<file path="config.mk">
export PLATFORM = ihp-sg13g2
export DESIGN_NAME = tm_clause_inference
export DESIGN_NICKNAME = d
export VERILOG_FILES = /design/src/rtl/tm_pkg.sv /design/src/rtl/tm_clause_eval.sv /design/src/rtl/tm_clause_inference.sv
export SDC_FILE = /design/constraint.sdc
export NUM_CORES = 1
export LEC_CHECK = 0
export CAP_MARGIN = 20
export CORE_UTILIZATION = 55
export DETAILED_ROUTE_END_ITERATION = 12
export DONT_BUFFER_PORTS = 1
export GPL_TIMING_DRIVEN = 0
export PLACE_DENSITY = 0.78
export SETUP_SLACK_MARGIN = 0.02
export SYNTH_ARGS = -nofsm -noshare
export SYNTH_HDL_FRONTEND = slang
export SYNTH_SLANG_ARGS = --single-unit
</file>
<file path="constraint.sdc">
create_clock -name clk -period 5.3 [get_ports clk]
set_input_delay 0.265 -clock clk [delete_from_list [all_inputs] [get_ports clk]]
set_output_delay 0.265 -clock clk [all_outputs]
set_load 0.005 [all_outputs]
</file>
<file path="src/rtl/tm_pkg.sv">
// ============================================================================
// tm_pkg : shared Tsetlin-machine types and helpers (FSM states, clog2, TA test)
// Rev 1.0
// ============================================================================
`default_nettype none

package tm_pkg;

    typedef enum logic [1:0] {
        ST_IDLE = 2'd0,
        ST_EVAL = 2'd1,
        ST_DONE = 2'd2
    } tm_state_t;

    function automatic int clog2(input int value);
        int result;
        result = 0;
        for (int i = 0; i < 31; i++) begin
            if ((1 << i) < value) result = i + 1;
        end
        return result;
    endfunction

    // A TA votes "include" once its state reaches the upper half of its range.
    function automatic logic ta_include(input logic [31:0] state, input int width);
        return state >= (32'd1 << (width - 1));
    endfunction

endpackage

`default_nettype wire

</file>
<file path="src/rtl/tm_clause_eval.sv">
// ============================================================================
// tm_clause_eval : combinational evaluation of one clause (actions + conjunction)
// Rev 1.0
// ============================================================================
`default_nettype none

module tm_clause_eval
    import tm_pkg::*;
#(
    parameter int LITERAL_NUM = 8,
    parameter int STATE_WIDTH = 4
) (
    input  logic [LITERAL_NUM*STATE_WIDTH-1:0] clause_state,
    input  logic [LITERAL_NUM-1:0]             literals,
    input  logic                               train,
    output logic [LITERAL_NUM-1:0]             action,
    output logic                               conj
);

    for (genvar l = 0; l < LITERAL_NUM; l++) begin : g_lit
        assign action[l] = ta_include(32'(clause_state[l*STATE_WIDTH +: STATE_WIDTH]), STATE_WIDTH);
    end

    // An empty clause fires only while training so it can still receive feedback.
    assign conj = (|action) ? (&(literals | ~action)) : train;

endmodule

`default_nettype wire

</file>
<file path="src/rtl/tm_clause_inference.sv">
// ============================================================================
// tm_clause_inference : serial clause evaluation with saturating weighted vote
// Rev 1.0
// ============================================================================
`default_nettype none

module tm_clause_inference
    import tm_pkg::*;
#(
    parameter int CLAUSE_NUM   = 4,
    parameter int LITERAL_NUM  = 8,
    parameter int STATE_WIDTH  = 4,
    parameter int WEIGHT_WIDTH = 8,
    parameter int SUM_WIDTH    = WEIGHT_WIDTH + clog2(CLAUSE_NUM)
) (
    input  logic                                      clk,
    input  logic                                      rst,
    input  logic                                      in_valid,
    output logic                                      in_ready,
    input  logic                                      train,
    input  logic [LITERAL_NUM-1:0]                    literals,
    input  logic [CLAUSE_NUM*LITERAL_NUM*STATE_WIDTH-1:0] state_in,
    input  logic [CLAUSE_NUM*WEIGHT_WIDTH-1:0]        weight_in,
    output logic                                      out_valid,
    input  logic                                      out_ready,
    output logic [CLAUSE_NUM*LITERAL_NUM-1:0]         actions,
    output logic [CLAUSE_NUM-1:0]                     conjunction_result,
    output logic [SUM_WIDTH-1:0]                      class_sum,
    output logic                                      prediction
);

    localparam int IDX_W       = (CLAUSE_NUM > 1) ? clog2(CLAUSE_NUM) : 1;
    localparam int CLAUSE_BITS = LITERAL_NUM * STATE_WIDTH;
    localparam int EXT_W       = SUM_WIDTH + 1 - WEIGHT_WIDTH;
    localparam logic [IDX_W-1:0]     LAST_IDX = IDX_W'(CLAUSE_NUM - 1);
    localparam logic [SUM_WIDTH-1:0] SUM_MAX  = {1'b0, {(SUM_WIDTH-1){1'b1}}};
    localparam logic [SUM_WIDTH-1:0] SUM_MIN  = {1'b1, {(SUM_WIDTH-1){1'b0}}};

    tm_state_t                               r_fsm;
    logic [LITERAL_NUM-1:0]                  r_literals;
    logic [CLAUSE_NUM*CLAUSE_BITS-1:0]       r_state;
    logic [CLAUSE_NUM*WEIGHT_WIDTH-1:0]      r_weight;
    logic                                    r_train;
    logic [IDX_W-1:0]                        r_idx;
    logic [SUM_WIDTH-1:0]                    r_acc;

    logic [CLAUSE_BITS-1:0]                  w_clause_state;
    logic [WEIGHT_WIDTH-1:0]                 w_weight;
    logic [LITERAL_NUM-1:0]                  w_action;
    logic                                    w_conj;
    logic [SUM_WIDTH:0]                      w_sum;
    logic [SUM_WIDTH-1:0]                    w_sat;

    assign in_ready       = (r_fsm == ST_IDLE) & ~rst;
    assign w_clause_state = r_state[32'(r_idx)*CLAUSE_BITS +: CLAUSE_BITS];
    assign w_weight       = r_weight[32'(r_idx)*WEIGHT_WIDTH +: WEIGHT_WIDTH];

    tm_clause_eval #(
        .LITERAL_NUM (LITERAL_NUM),
        .STATE_WIDTH (STATE_WIDTH)
    ) u_eval (
        .clause_state (w_clause_state),
        .literals     (r_literals),
        .train        (r_train),
        .action       (w_action),
        .conj         (w_conj)
    );

    // One guard bit lets overflow show up as a sign disagreement in the top two bits.
    assign w_sum = {r_acc[SUM_WIDTH-1], r_acc} + {{EXT_W{w_weight[WEIGHT_WIDTH-1]}}, w_weight};
    assign w_sat = (w_sum[SUM_WIDTH] != w_sum[SUM_WIDTH-1])
                 ? (w_sum[SUM_WIDTH] ? SUM_MIN : SUM_MAX)
                 : w_sum[SUM_WIDTH-1:0];

    always_ff @(posedge clk or posedge rst) begin
        if (rst) begin
            r_fsm              <= ST_IDLE;
            r_literals         <= '0;
            r_state            <= '0;
            r_weight           <= '0;
            r_train            <= 1'b0;
            r_idx              <= '0;
            r_acc              <= '0;
            actions            <= '0;
            conjunction_result <= '0;
            class_sum          <= '0;
            prediction         <= 1'b0;
            out_valid          <= 1'b0;
        end else begin
            case (r_fsm)
                ST_IDLE: begin
                    if (in_valid) begin
                        r_literals <= literals;
                        r_state    <= state_in;
                        r_weight   <= weight_in;
                        r_train    <= train;
                        r_idx      <= '0;
                        r_acc      <= '0;
                        r_fsm      <= ST_EVAL;
                    end
                end
                ST_EVAL: begin
                    actions[32'(r_idx)*LITERAL_NUM +: LITERAL_NUM] <= w_action;
                    conjunction_result[r_idx]                      <= w_conj;
                    if (w_conj) r_acc <= w_sat;
                    if (r_idx == LAST_IDX) r_fsm <= ST_DONE;
                    else                   r_idx <= r_idx + 1'b1;
                end
                ST_DONE: begin
                    // First DONE cycle publishes the result; later cycles wait for the consumer.
                    if (!out_valid) begin
                        out_valid  <= 1'b1;
                        class_sum  <= r_acc;
                        prediction <= ~r_acc[SUM_WIDTH-1];
                    end else if (out_ready) begin
                        out_valid <= 1'b0;
                        r_fsm     <= ST_IDLE;
                    end
                end
                default: r_fsm <= ST_IDLE;
            endcase
        end
    end

endmodule

`default_nettype wire
</file>
==> key figures, run 1 <==
Logic synthesis
  • Syn. warnings: 1
  • Simple-Gate Fraction of Synth Area: under 10%
  • Seq/Total Area, Yosys: about 59%
  • Netlist cell types: 34
  • Largest family of logic cells by synthesized area: multiplexers
  • Mapped Area: around 11000 um2
  • Most used DFF post-synth: dfrbpq_1
  • Syn avg cell area: approximately 24 um2
  • XOR/XNOR share of the synthesized area: under 10%
  • Synth Register Bits: between 100 and 150
  • Syn Inst Count: approximately 460
  • Compound-Gate Fraction of Synth Area: under 10%
  • Syn nets: about 630
  • Mux share of post-synthesis cell area: roughly a quarter

STA
  • Skew final: approximately 0.0092 ns
  • Max-fanout violation count: 1
  • Slew HR: 84.03%
  • Final setup fails: 0
  • Final hold violations: 0
  • RSZ-0062 raised after global routing: no
  • Tightest Pin Transition: around 0.4 ns
  • Achievable frequency: between 400 and 500 MHz
  • Post-Route Setup TNS: 0 ns
  • Final min period: ~2.4 ns
  • Slew Viols, Final: 0
  • Fin crit share: a little under half

Final layout
  • # nets final: 741
  • Finished Core Util: 66.49%
  • Share of cells above drive strength 1: between 10% and 20%
  • Diode count: 0
  • Layout area overhead: 18.08%
  • Fin area: 13260 um2

CTS
  • Worst skew pair latency: between 0.3 and 0.4 ns
  • Num CTS Buffers: 49
  • H-Tree Depth: 5
  • CTS tree: done
  • Clock Tree Root: buf_8
  • Reg clk slew, reported paths: 0.03 ns
  • Post_cts resized: 0
  • Postcts setup bufs: 0
  • Clk sinks: ~140
  • Clock tree buffer depth: 3

GRT
  • Pin count of the biggest net entering global routing: 17
  • GRT Overall Usage: under 10%
  • First-pass GRT wire length: 32.53 mm
  • Vias in the first global route: approximately 4200
  • Gr ovfl total: 0
  • Initial antenna violation count: 0

Routing
  • Vias: about 4000
  • Vias per cell: just under 7
  • Drt wl/cell: 38.59 um
  • Initial DRC Count: 245
  • Pre-antenna DRT Iters: 4
  • Final ANT Viol Nets: 0
  • # DRC: 0
  • Routed wire length: ~22 mm

Floorplanning
  • I/O pin total: 222
  • Core Box Area: between 15000 and 20000 um2
  • Die H: 177.9 um
  • # rows: 37
  • Initial Util: 56.31%
  • Chip width: approximately 180 um
  • # Taps: 0
  • Die area: between 30000 and 40000 um2

Worst setup path
  • Reg2reg end: r_acc[2]$_DFFE_PP0P_
  • Reg2Reg Launch Point: r_idx[0]$_DFFE_PP0P_
  • Worst r2r path cells: 12
  • Critical Setup Path Class: reg -> reg
  • CP Launch Type: flip-flop
  • Worst EP arrival: ~2.6 ns
  • Worst reg2reg setup slack: approximately 2.9 ns
  • Worst setup EP type: flip-flop
  • CP Data Required Time: around 5.5 ns
  • Crit-path max FO: 8

Worst hold path
  • Worst hold path type: in -> reg
  • Worst Hold Launch: literals[1]
  • Hold path depth: 1
  • Worst Hold Path EP: r_literals[1]$_DFFE_PP0P_

Power
  • Internal power: approximately 3.7 mW
  • NetSw: 1.203 mW
  • P_leak: about 540 nW
  • Clock power frac: roughly a quarter
  • PD cells: around 370 nW/um2
  • Comb pwr share: ~28%
  • Max rail drop VDD: ~4000 uV
  • Sequential share of power: 46.5%
  • Switch share: 24.41%

Outcome
  • Failing checks: fanout limit
  • Status: complete, but fails checks

Place
  • GPL Wtd Cong: between 0.5 and 0.6
  • Post-DP HPWL: 16.77 mm
  • Port bufs: 0
  • Dpl cell area: 11570 um2

Flow run
  • Max_cap viols: 0
==> cells in the mapped netlist (2+ instances only) <==
library cell,instances,area (um2)
a22oi_1,13,141.0
nand3_1,4,36.29
xor2_1,4,58.06
or2_1,5,45.36
inv_1,21,114.3
xnor2_1,7,101.6
dfrbpq_1,135,6613
a21oi_1,10,90.72
buf_16,2,90.72
nand2b_1,3,27.22
o21ai_1,13,117.9
a221oi_1,2,29.03
buf_1,20,145.2
nor4_1,3,32.66
a21oi_2,2,29.03
buf_4,5,72.58
nor2_1,15,108.9
mux2_1,123,2232
mux4_1,15,571.5
and3_1,2,25.40
nand2_1,29,210.5
and2_1,4,36.29
nor2b_1,2,18.14
a21o_1,3,38.10
nand4_1,2,21.77
buf_8,2,47.17
nor3_1,8,72.58
==> power by group through the flow <==
stage	registers (mW)	clock network, mW	logic, mW
floorplan	2.22	0	1.09
finish	2.29	1.27	1.37
global route	2.33	1.33	1.48
CTS	2.30	1.28	1.37
global placement	2.30	0	1.27
detailed placement	2.30	0	1.36
==> metal layers <==
metal	share of wire (%)	up-vias	track usage (%)	wire, um
Metal1	-	1981	-	-
Metal2	53	1875	23.93	11720
Metal3	44	121	14.89	9791
Metal4	2.7	2	0.02856	595
Metal5	0.0090	-	0	2
==> what timing repair did <==
action                                  CTS  global route
hold buffers                              7             2
endpoints found under the setup margin    0             0
hold endpoints to repair                  7             2
==> state kept, by name, indices dropped and copies added, names as in the netlist <==
register / cells
actions: 32
r_state: 32
r_weight: 32
class_sum: 10
r_acc: 10
r_literals: 8
conjunction_result: 4
r_fsm: 2
r_idx: 2
out_valid: 1
prediction: 1
r_train: 1
==> area by class of cell <==
class                   instances  area [um2]
repair buffers                 56       488.1
clock inverters                 7       38.10
multi-input cells             275        4135
clock buffers                  49        1504
inverters                      21       114.3
flip-flops and latches        135        6613
plain buffers                  30       364.7
fillers                       830        6681
==> cells by family (layout without fill, tap and decap cells) <==
logic type                after synthesis  after routing
AOI/OAI and AO/OA                      43             43
xor gates and xnor gates               11             11
buffers and inverters                  51            163
DFF                                   135            135
muxes                                 139            139
and+or+nand+nor                        82             82
==> worst max-delay path by stage <==
stage	from	endpoint	slack (ns)	cells past startpoint
floorplan	rst	actions[0]$_DFFE_PP0P_	2.52	1
global placement	rst	r_state[3]$_DFFE_PP0P_	1.80	1
detailed placement	r_idx[0]$_DFFE_PP0P_	r_acc[4]$_DFFE_PP0P_	2.90	12
CTS	r_idx[0]$_DFFE_PP0P_	r_acc[2]$_DFFE_PP0P_	2.90	12
global route	r_idx[0]$_DFFE_PP0P_	r_acc[2]$_DFFE_PP0P_	2.71	12
finish	r_idx[0]$_DFFE_PP0P_	r_acc[2]$_DFFE_PP0P_	2.90	12
==> worst max-delay path, cell delays in order, from the launching register on <==
cell and delay [ns]:
dfrbpq_1 0.21, buf_16 0.10, buf_16 0.07, buf_1 0.32, mux4_1 0.41, nor4_1 0.18
nand2_1 0.09, mux2_2 0.20, nand2_2 0.14, buf_4 0.12, buf_1 0.14, a21oi_2 0.16
a22oi_1 0.10
==> metrics by stage <==
stage	worst slack [ns]	total power, mW	hold slack [ns]	std cells
after detailed placement	2.903	3.666	0.3055	508
after floorplan	2.521	3.306	0.2699	461
after global placement	1.803	3.576	0.3013	461
final	2.904	4.930	0.02944	573
after CTS	2.896	4.948	0.002045	571
after global routing	2.709	5.149	0.00006914	573
==> cell usage in the layout, fill, tap and decap left out, types with 5 or more instances in the layout <==
cell	netlist	routed
dfrbpq_1	135	135
mux2_1	123	123
buf_1	20	67
buf_8	2	35
nand2_1	29	29
inv_1	21	28
buf_16	2	18
mux4_1	15	15
nor2_1	15	15
o21ai_1	13	13
a22oi_1	13	13
a21oi_1	10	10
dlygate4sd3_1	0	9
nor3_1	8	8
xnor2_1	7	7
buf_4	5	5
or2_1	5	5
Note: power is estimated with default switching activity, not from simulation.
==> run 2, diff against run 1 <==
clock period = 2.4 ns   (was 5.3 ns; I/O delays follow)
==> run 2 against run 1 <==
The flow still finishes with violations (fanout limit). Power is 120% higher. Clock skew is 0.013 ns higher. Die area unchanged. Count of clock-buffer cells in the layout did not move. Critical path depth unchanged. Flip-flop and latch count is the same. Final cell count up 12%. Non-clock buffer count rose by 68. Sequential power grew 120%. Routed wire length is 6.8% higher. Critical endpoint is now r_acc[4]$_DFFE_PP0P_. Largest cell class unchanged.
==> key figures, run 2 (synthesis gave the netlist of run 1 again) <==
CTS
  • Worst skew pair latency: ~0.38 ns
  • CTS tree: done
  • Clock Tree Root: buf_8
  • Reg clk slew, reported paths: 0.03 ns
  • Clk sinks: between 100 and 150
  • Clock tree buffer depth: 3
  • Num CTS Buffers: 49
  • H-Tree Depth: 5

Place
  • Port bufs: 0
  • GPL Wtd Cong: between 0.5 and 0.6
  • Dpl cell area: ~12000 um2
  • Placed insts: a little over 500
  • Post-DP HPWL: between 15 and 20 mm

Worst setup path
  • Buf+Inv Stages, Crit Path: 5
  • Worst setup EP type: flip-flop
  • Worst r2r path cells: 12
  • Max stage delay on crit path: approximately 0.35 ns
  • Critical path, cell by cell: buf_16, buf_16, buf_2, mux4_1, nor4_1, nand2_1, mux2_2, nand2_2, buf_4, buf_1, a21oi_2, a22oi_1
  • Critical-path top delay cell: mux4_1
  • Reg2reg end: r_acc[4]$_DFFE_PP0P_
  • CP Launch Type: flip-flop
  • Critical Setup Path Class: reg -> reg
  • CP delay by family, top: buffers and inverters
  • Worst reg2reg setup slack: about 0.18 ns
  • Crit-path max FO: 8
  • CP Data Required Time: 2.64 ns
  • Worst EP arrival: ~2.5 ns
  • Most common cell type on the critical path: buf_16
  • Reg2Reg Launch Point: r_idx[0]$_DFFE_PP0P_

STA
  • Post-Route Setup TNS: 0 ns
  • Fin crit share: between 90 and 100%
  • Slew HR: 87.00%
  • Achievable frequency: around 450 MHz
  • Final hold violations: 0
  • RSZ-0062 raised after global routing: no
  • Max-fanout violation count: 1
  • Final setup fails: 0
  • Final min period: around 2.2 ns
  • Tightest Pin Transition: 0.3260 ns
  • Slew Viols, Final: 0
  • Skew final: between 0.02 and 0.025 ns

Floorplanning
  • Core Box Area: ~20000 um2
  • Chip width: approximately 180 um
  • Die H: between 150 and 200 um
  • I/O pin total: 222
  • Initial Util: a little under three fifths
  • # Taps: 0
  • # rows: 37
  • Die area: ~32000 um2

Routing
  • Vias: between 4000 and 5000
  • WL Metal2: about 13 mm
  • Routed wire length: roughly 24 mm
  • WL Metal3: around 10 mm
  • # DRC: 0
  • WL Metal4: 682 um
  • Vias per cell: 6.727
  • Final ANT Viol Nets: 0
  • Drt wl/cell: ~37 um
  • Pre-antenna DRT Iters: 4
  • Initial DRC Count: 203

GRT
  • First-pass GRT wire length: about 35 mm
  • GRT Overall Usage: between 10% and 20%
  • Gr ovfl total: 0
  • Initial antenna violation count: 0
  • Pin count of the biggest net entering global routing: 17
  • Vias in the first global route: roughly 4600

Worst hold path
  • Worst hold path type: in -> async

Final layout
  • Share of cells above drive strength 1: approximately a tenth
  • Fin area: between 10000 and 15000 um2
  • Layout area overhead: 27.86%
  • Finished Core Util: between 70% and 80%
  • Diode count: 0
  • Most common cell after layout, fill and taps aside: dfrbpq_1
  • Post-route non-filler standard cell count: between 600 and 700
  • # nets final: slightly above 800
  • Biggest regs: actions (32), r_state (32), r_weight (32)
  • Most frequent cells in the layout: dfrbpq_1, mux2_1, dlygate4sd3_1, buf_1, buf_8

Power
  • P_leak: roughly 500 nW
  • PD cells: between 700 and 800 nW/um2
  • Max rail drop VDD: between 5000 and 6000 uV

Outcome
  • Failing checks: fanout limit
  • Status: complete, but fails checks

Flow run
  • Max_cap viols: 0
==> run 2: per-layer routing <==
layer	up-vias	GRT usage (%)	part of all wire [%]
Metal1	2127	-	-
Metal2	2067	26.57	55
Metal3	118	15.17	42
Metal4	0	0	2.9
Metal5	-	0	0
==> run 2: how the worst max path moves through the flow <==
stage / from / to / slack [ns] / cells after the start
6_report: r_idx[0]$_DFFE_PP0P_ / r_acc[4]$_DFFE_PP0P_ / 0.18 / 12
5_1_grt: r_idx[0]$_DFFE_PP0P_ / r_acc[6]$_DFFE_PP0P_ / 0.02 / 12
4_1_cts: r_idx[0]$_DFFE_PP0P_ / r_acc[4]$_DFFE_PP0P_ / 0.14 / 12
3_5_place_dp: r_idx[0]$_DFFE_PP0P_ / r_acc[4]$_DFFE_PP0P_ / 0.01 / 12
3_3_place_gp: rst / r_state[35]$_DFFE_PP0P_ / 0.52 / 1
2_1_floorplan: r_idx[0]$_DFFE_PP0P_ / r_acc[7]$_DFFE_PP0P_ / 0.82 / 11
==> run 2: per-stage QoR <==
step	setup WS (ns)	hold WS (ns)	power, mW
after floorplan	0.8172	0.2513	7.285
after global placement	0.5215	0.2521	7.876
after detailed placement	0.01162	0.2524	8.092
after CTS	0.1415	0.1066	10.99
after global routing	0.01884	0.08125	11.51
final	0.1778	0.06852	11.04
==> run 2: layout make-up <==
cell class	count	area [um2]
Timing Repair Buffer	124	1584
Buffer	30	364.7
Sequential cell	135	6613
Clock inverter	7	38.10
Clock buffer	49	1504
Fill cell	750	5583
Multi-Input combinational cell	275	4135
Inverter	21	116.1
==> run 2: power by group <==
| group | total (mW) | internal (mW) | switching [mW] |
|---|---|---|---|
| sequential | 5.07 | 4.58 | 0.499 |
| clock | 2.81 | 1.98 | 0.827 |
| combinational | 3.15 | 1.74 | 1.41 |
==> run 2: what timing repair did <==
action | 4_1_cts | 5_1_grt
gates resized for setup | 1 | 1
setup buffers | 0 | 2
hold buffers | 75 | 0
endpoints found under the setup margin | 7 | 7
hold endpoints to repair | 78 | 0
==> run 2: worst reg2reg max path: cells and delay by family, from the launching register on <==
family	cells	stage delay, ns
multiplexers	2	0.56
flip-flops	1	0.21
buffers and inverters	5	0.64
AND/OR/NAND/NOR	3	0.41
AO/OA/AOI/OAI	2	0.27
==> run 3, diff against run 2 <==
CORE_UTILIZATION = 57   (was 55)
PLACE_DENSITY = 0.8   (was 0.78)
==> run 3 against run 2 <==
The flow still finishes with violations (fanout limit). Flip-flop and latch count is the same. Combinational power is essentially flat. Count of clock-buffer cells in the layout is the same. Via count shrank 1.1%. Final cell count shrank 0.16%. Routed wire length grew 2.3%. Non-clock buffer count shrank 1. Sequential power is essentially flat. Largest cell class unchanged. Largest power group unchanged. Highest routed layer unchanged.
==> key figures, run 3 (synthesis gave the netlist of run 1 again) <==
STA
  • RSZ-0062 raised after global routing: no
  • Post-Route Setup TNS: 0 ns
  • Slew Viols, Final: 0
  • Fin crit share: between 90 and 100%
  • Max-fanout violation count: 1
  • Final min period: approximately 2.2 ns
  • Skew final: approximately 0.016 ns
  • Slew HR: between 80 and 90%
  • Final setup fails: 0
  • Final Worst Setup Slack: 0.2173 ns
  • Tightest Pin Transition: slightly above 0.3 ns
  • Achievable frequency: around 460 MHz
  • Final hold violations: 0

Routing
  • WL Metal3: between 10 and 15 mm
  • WL Metal2: ~13 mm
  • Pre-antenna DRT Iters: 5
  • Initial DRC Count: between 200 and 300
  • Vias per cell: roughly 6.7
  • Routed wire length: 24.16 mm
  • Final ANT Viol Nets: 0
  • Vias: 4266
  • WL Metal4: between 800 and 900 um
  • Drt wl/cell: 37.76 um
  • # DRC: 0

Final layout
  • Biggest regs: actions (32), r_state (32), r_weight (32)
  • Most common cell after layout, fill and taps aside: dfrbpq_1
  • Fin area: between 10000 and 15000 um2
  • Share of cells above drive strength 1: 10.78%
  • Finished Core Util: around 76%
  • Most frequent cells in the layout: dfrbpq_1, mux2_1, dlygate4sd3_1, buf_1, buf_8
  • # nets final: approximately 810
  • Diode count: 0
  • Layout area overhead: 27.86%

Worst setup path
  • Worst Setup SP: r_idx[0]$_DFFE_PP0P_
  • Critical Setup Path Class: reg -> reg
  • CP Data Required Time: ~2.6 ns
  • Worst setup EP type: flip-flop
  • Reg2reg end: r_acc[2]$_DFFE_PP0P_
  • CP Capture Point: r_acc[2]$_DFFE_PP0P_
  • Crit-path max FO: 8
  • CP Launch Type: flip-flop
  • Worst reg2reg setup slack: about 0.22 ns
  • Critical-path top delay cell: mux4_1
  • Worst r2r path cells: 12
  • Reg2Reg Launch Point: r_idx[0]$_DFFE_PP0P_
  • Critical path, cell by cell: buf_16, buf_16, buf_4, mux4_1, a22oi_1, and4_1, mux2_2, nand2_2, buf_4, buf_1, a21oi_2, a22oi_1
  • Max stage delay on crit path: 0.34 ns
  • Worst EP arrival: 2.41 ns

Floorplanning
  • Chip width: about 180 um
  • I/O pin total: between 200 and 250
  • Initial Util: just under 60%
  • # rows: 36
  • Core Box Area: 19010 um2
  • # Taps: 0
  • Die H: 175.3 um
  • Die area: between 30000 and 40000 um2

CTS
  • CTS tree: done
  • Num CTS Buffers: 49
  • Clock Tree Root: buf_8
  • Clock tree buffer depth: 3
  • H-Tree Depth: 5
  • Reg clk slew, reported paths: about 0.030 ns
  • Clk sinks: around 140
  • Worst skew pair latency: around 0.37 ns

Place
  • GPL Wtd Cong: between 0.5 and 0.6
  • Post-DP HPWL: 17.03 mm
  • Post-Place Setup Slack: -0.02928 ns
  • Dpl cell area: roughly 12000 um2
  • Port bufs: 0

GRT
  • Initial antenna violation count: 0
  • GRT Overall Usage: 10.74%
  • Vias in the first global route: 4612
  • Pin count of the biggest net entering global routing: 17
  • Gr ovfl total: 0
  • First-pass GRT wire length: between 30 and 40 mm

Power
  • P_leak: roughly 440 nW
  • PD cells: between 700 and 800 nW/um2
  • Final Power: about 11 mW
  • Max rail drop VDD: about 15000 uV

Worst hold path
  • Worst hold path type: in -> async

Outcome
  • Failing checks: fanout limit
  • Status: complete, but fails checks

Flow run
  • Max_cap viols: 0
[run 3: per-stage QoR]
step	instances	hold slack [ns]
3_5_place_dp	508	0.2525
4_1_cts	639	0.06080
3_3_place_gp	461	0.2517
6_report	640	0.06505
2_1_floorplan	461	0.2513
5_1_grt	640	0.03967
[run 3: final cells by class]
type	instances	area [um2]
Sequential cell	135	6613
Fill cell	661	4652
Multi-Input combinational cell	275	4135
Timing Repair Buffer	123	1584
Clock buffer	49	1504
Buffer	30	364.7
Inverter	21	116.1
Clock inverter	7	38.10
[run 3: worst min-delay path by stage]
stage | from | slack (ns) | end
after floorplan | literals[4] | 0.25 | r_literals[4]$_DFFE_PP0P_
after global placement | weight_in[14] | 0.25 | r_weight[14]$_DFFE_PP0P_
after detailed placement | weight_in[30] | 0.25 | r_weight[30]$_DFFE_PP0P_
after CTS | rst | 0.06 | r_literals[7]$_DFFE_PP0P_
after global routing | rst | 0.04 | r_literals[7]$_DFFE_PP0P_
final | rst | 0.07 | r_literals[7]$_DFFE_PP0P_
[run 3: layer usage]
metal	track usage (%)	part of all wire [%]
Metal3	15.52	41
Metal5	0	0
Metal2	28.59	55
Metal4	0.3969	3.5
[run 3: worst max-delay path, delay by kind of cell, from the launching register on]
kind,cells,cell delay (ns)
and+or+nand+nor,2,0.31
DFF,1,0.21
buffers and inverters,5,0.59
AOI/OAI and AO/OA,3,0.42
muxes,2,0.50
[run 3: repair_timing]
action | 4_1_cts | 5_1_grt
hold endpoints to repair | 78 | 0
setup buffers | 0 | 1
gates resized for setup | 1 | 3
setup endpoints to repair | 8 | 9
hold buffers | 75 | 0
[run 3: power by group]
group | switching (mW) | internal [mW] | total (mW)
Combinational | 1.41 | 1.74 | 3.15
Clock | 0.860 | 1.98 | 2.84
Sequential | 0.518 | 4.57 | 5.09
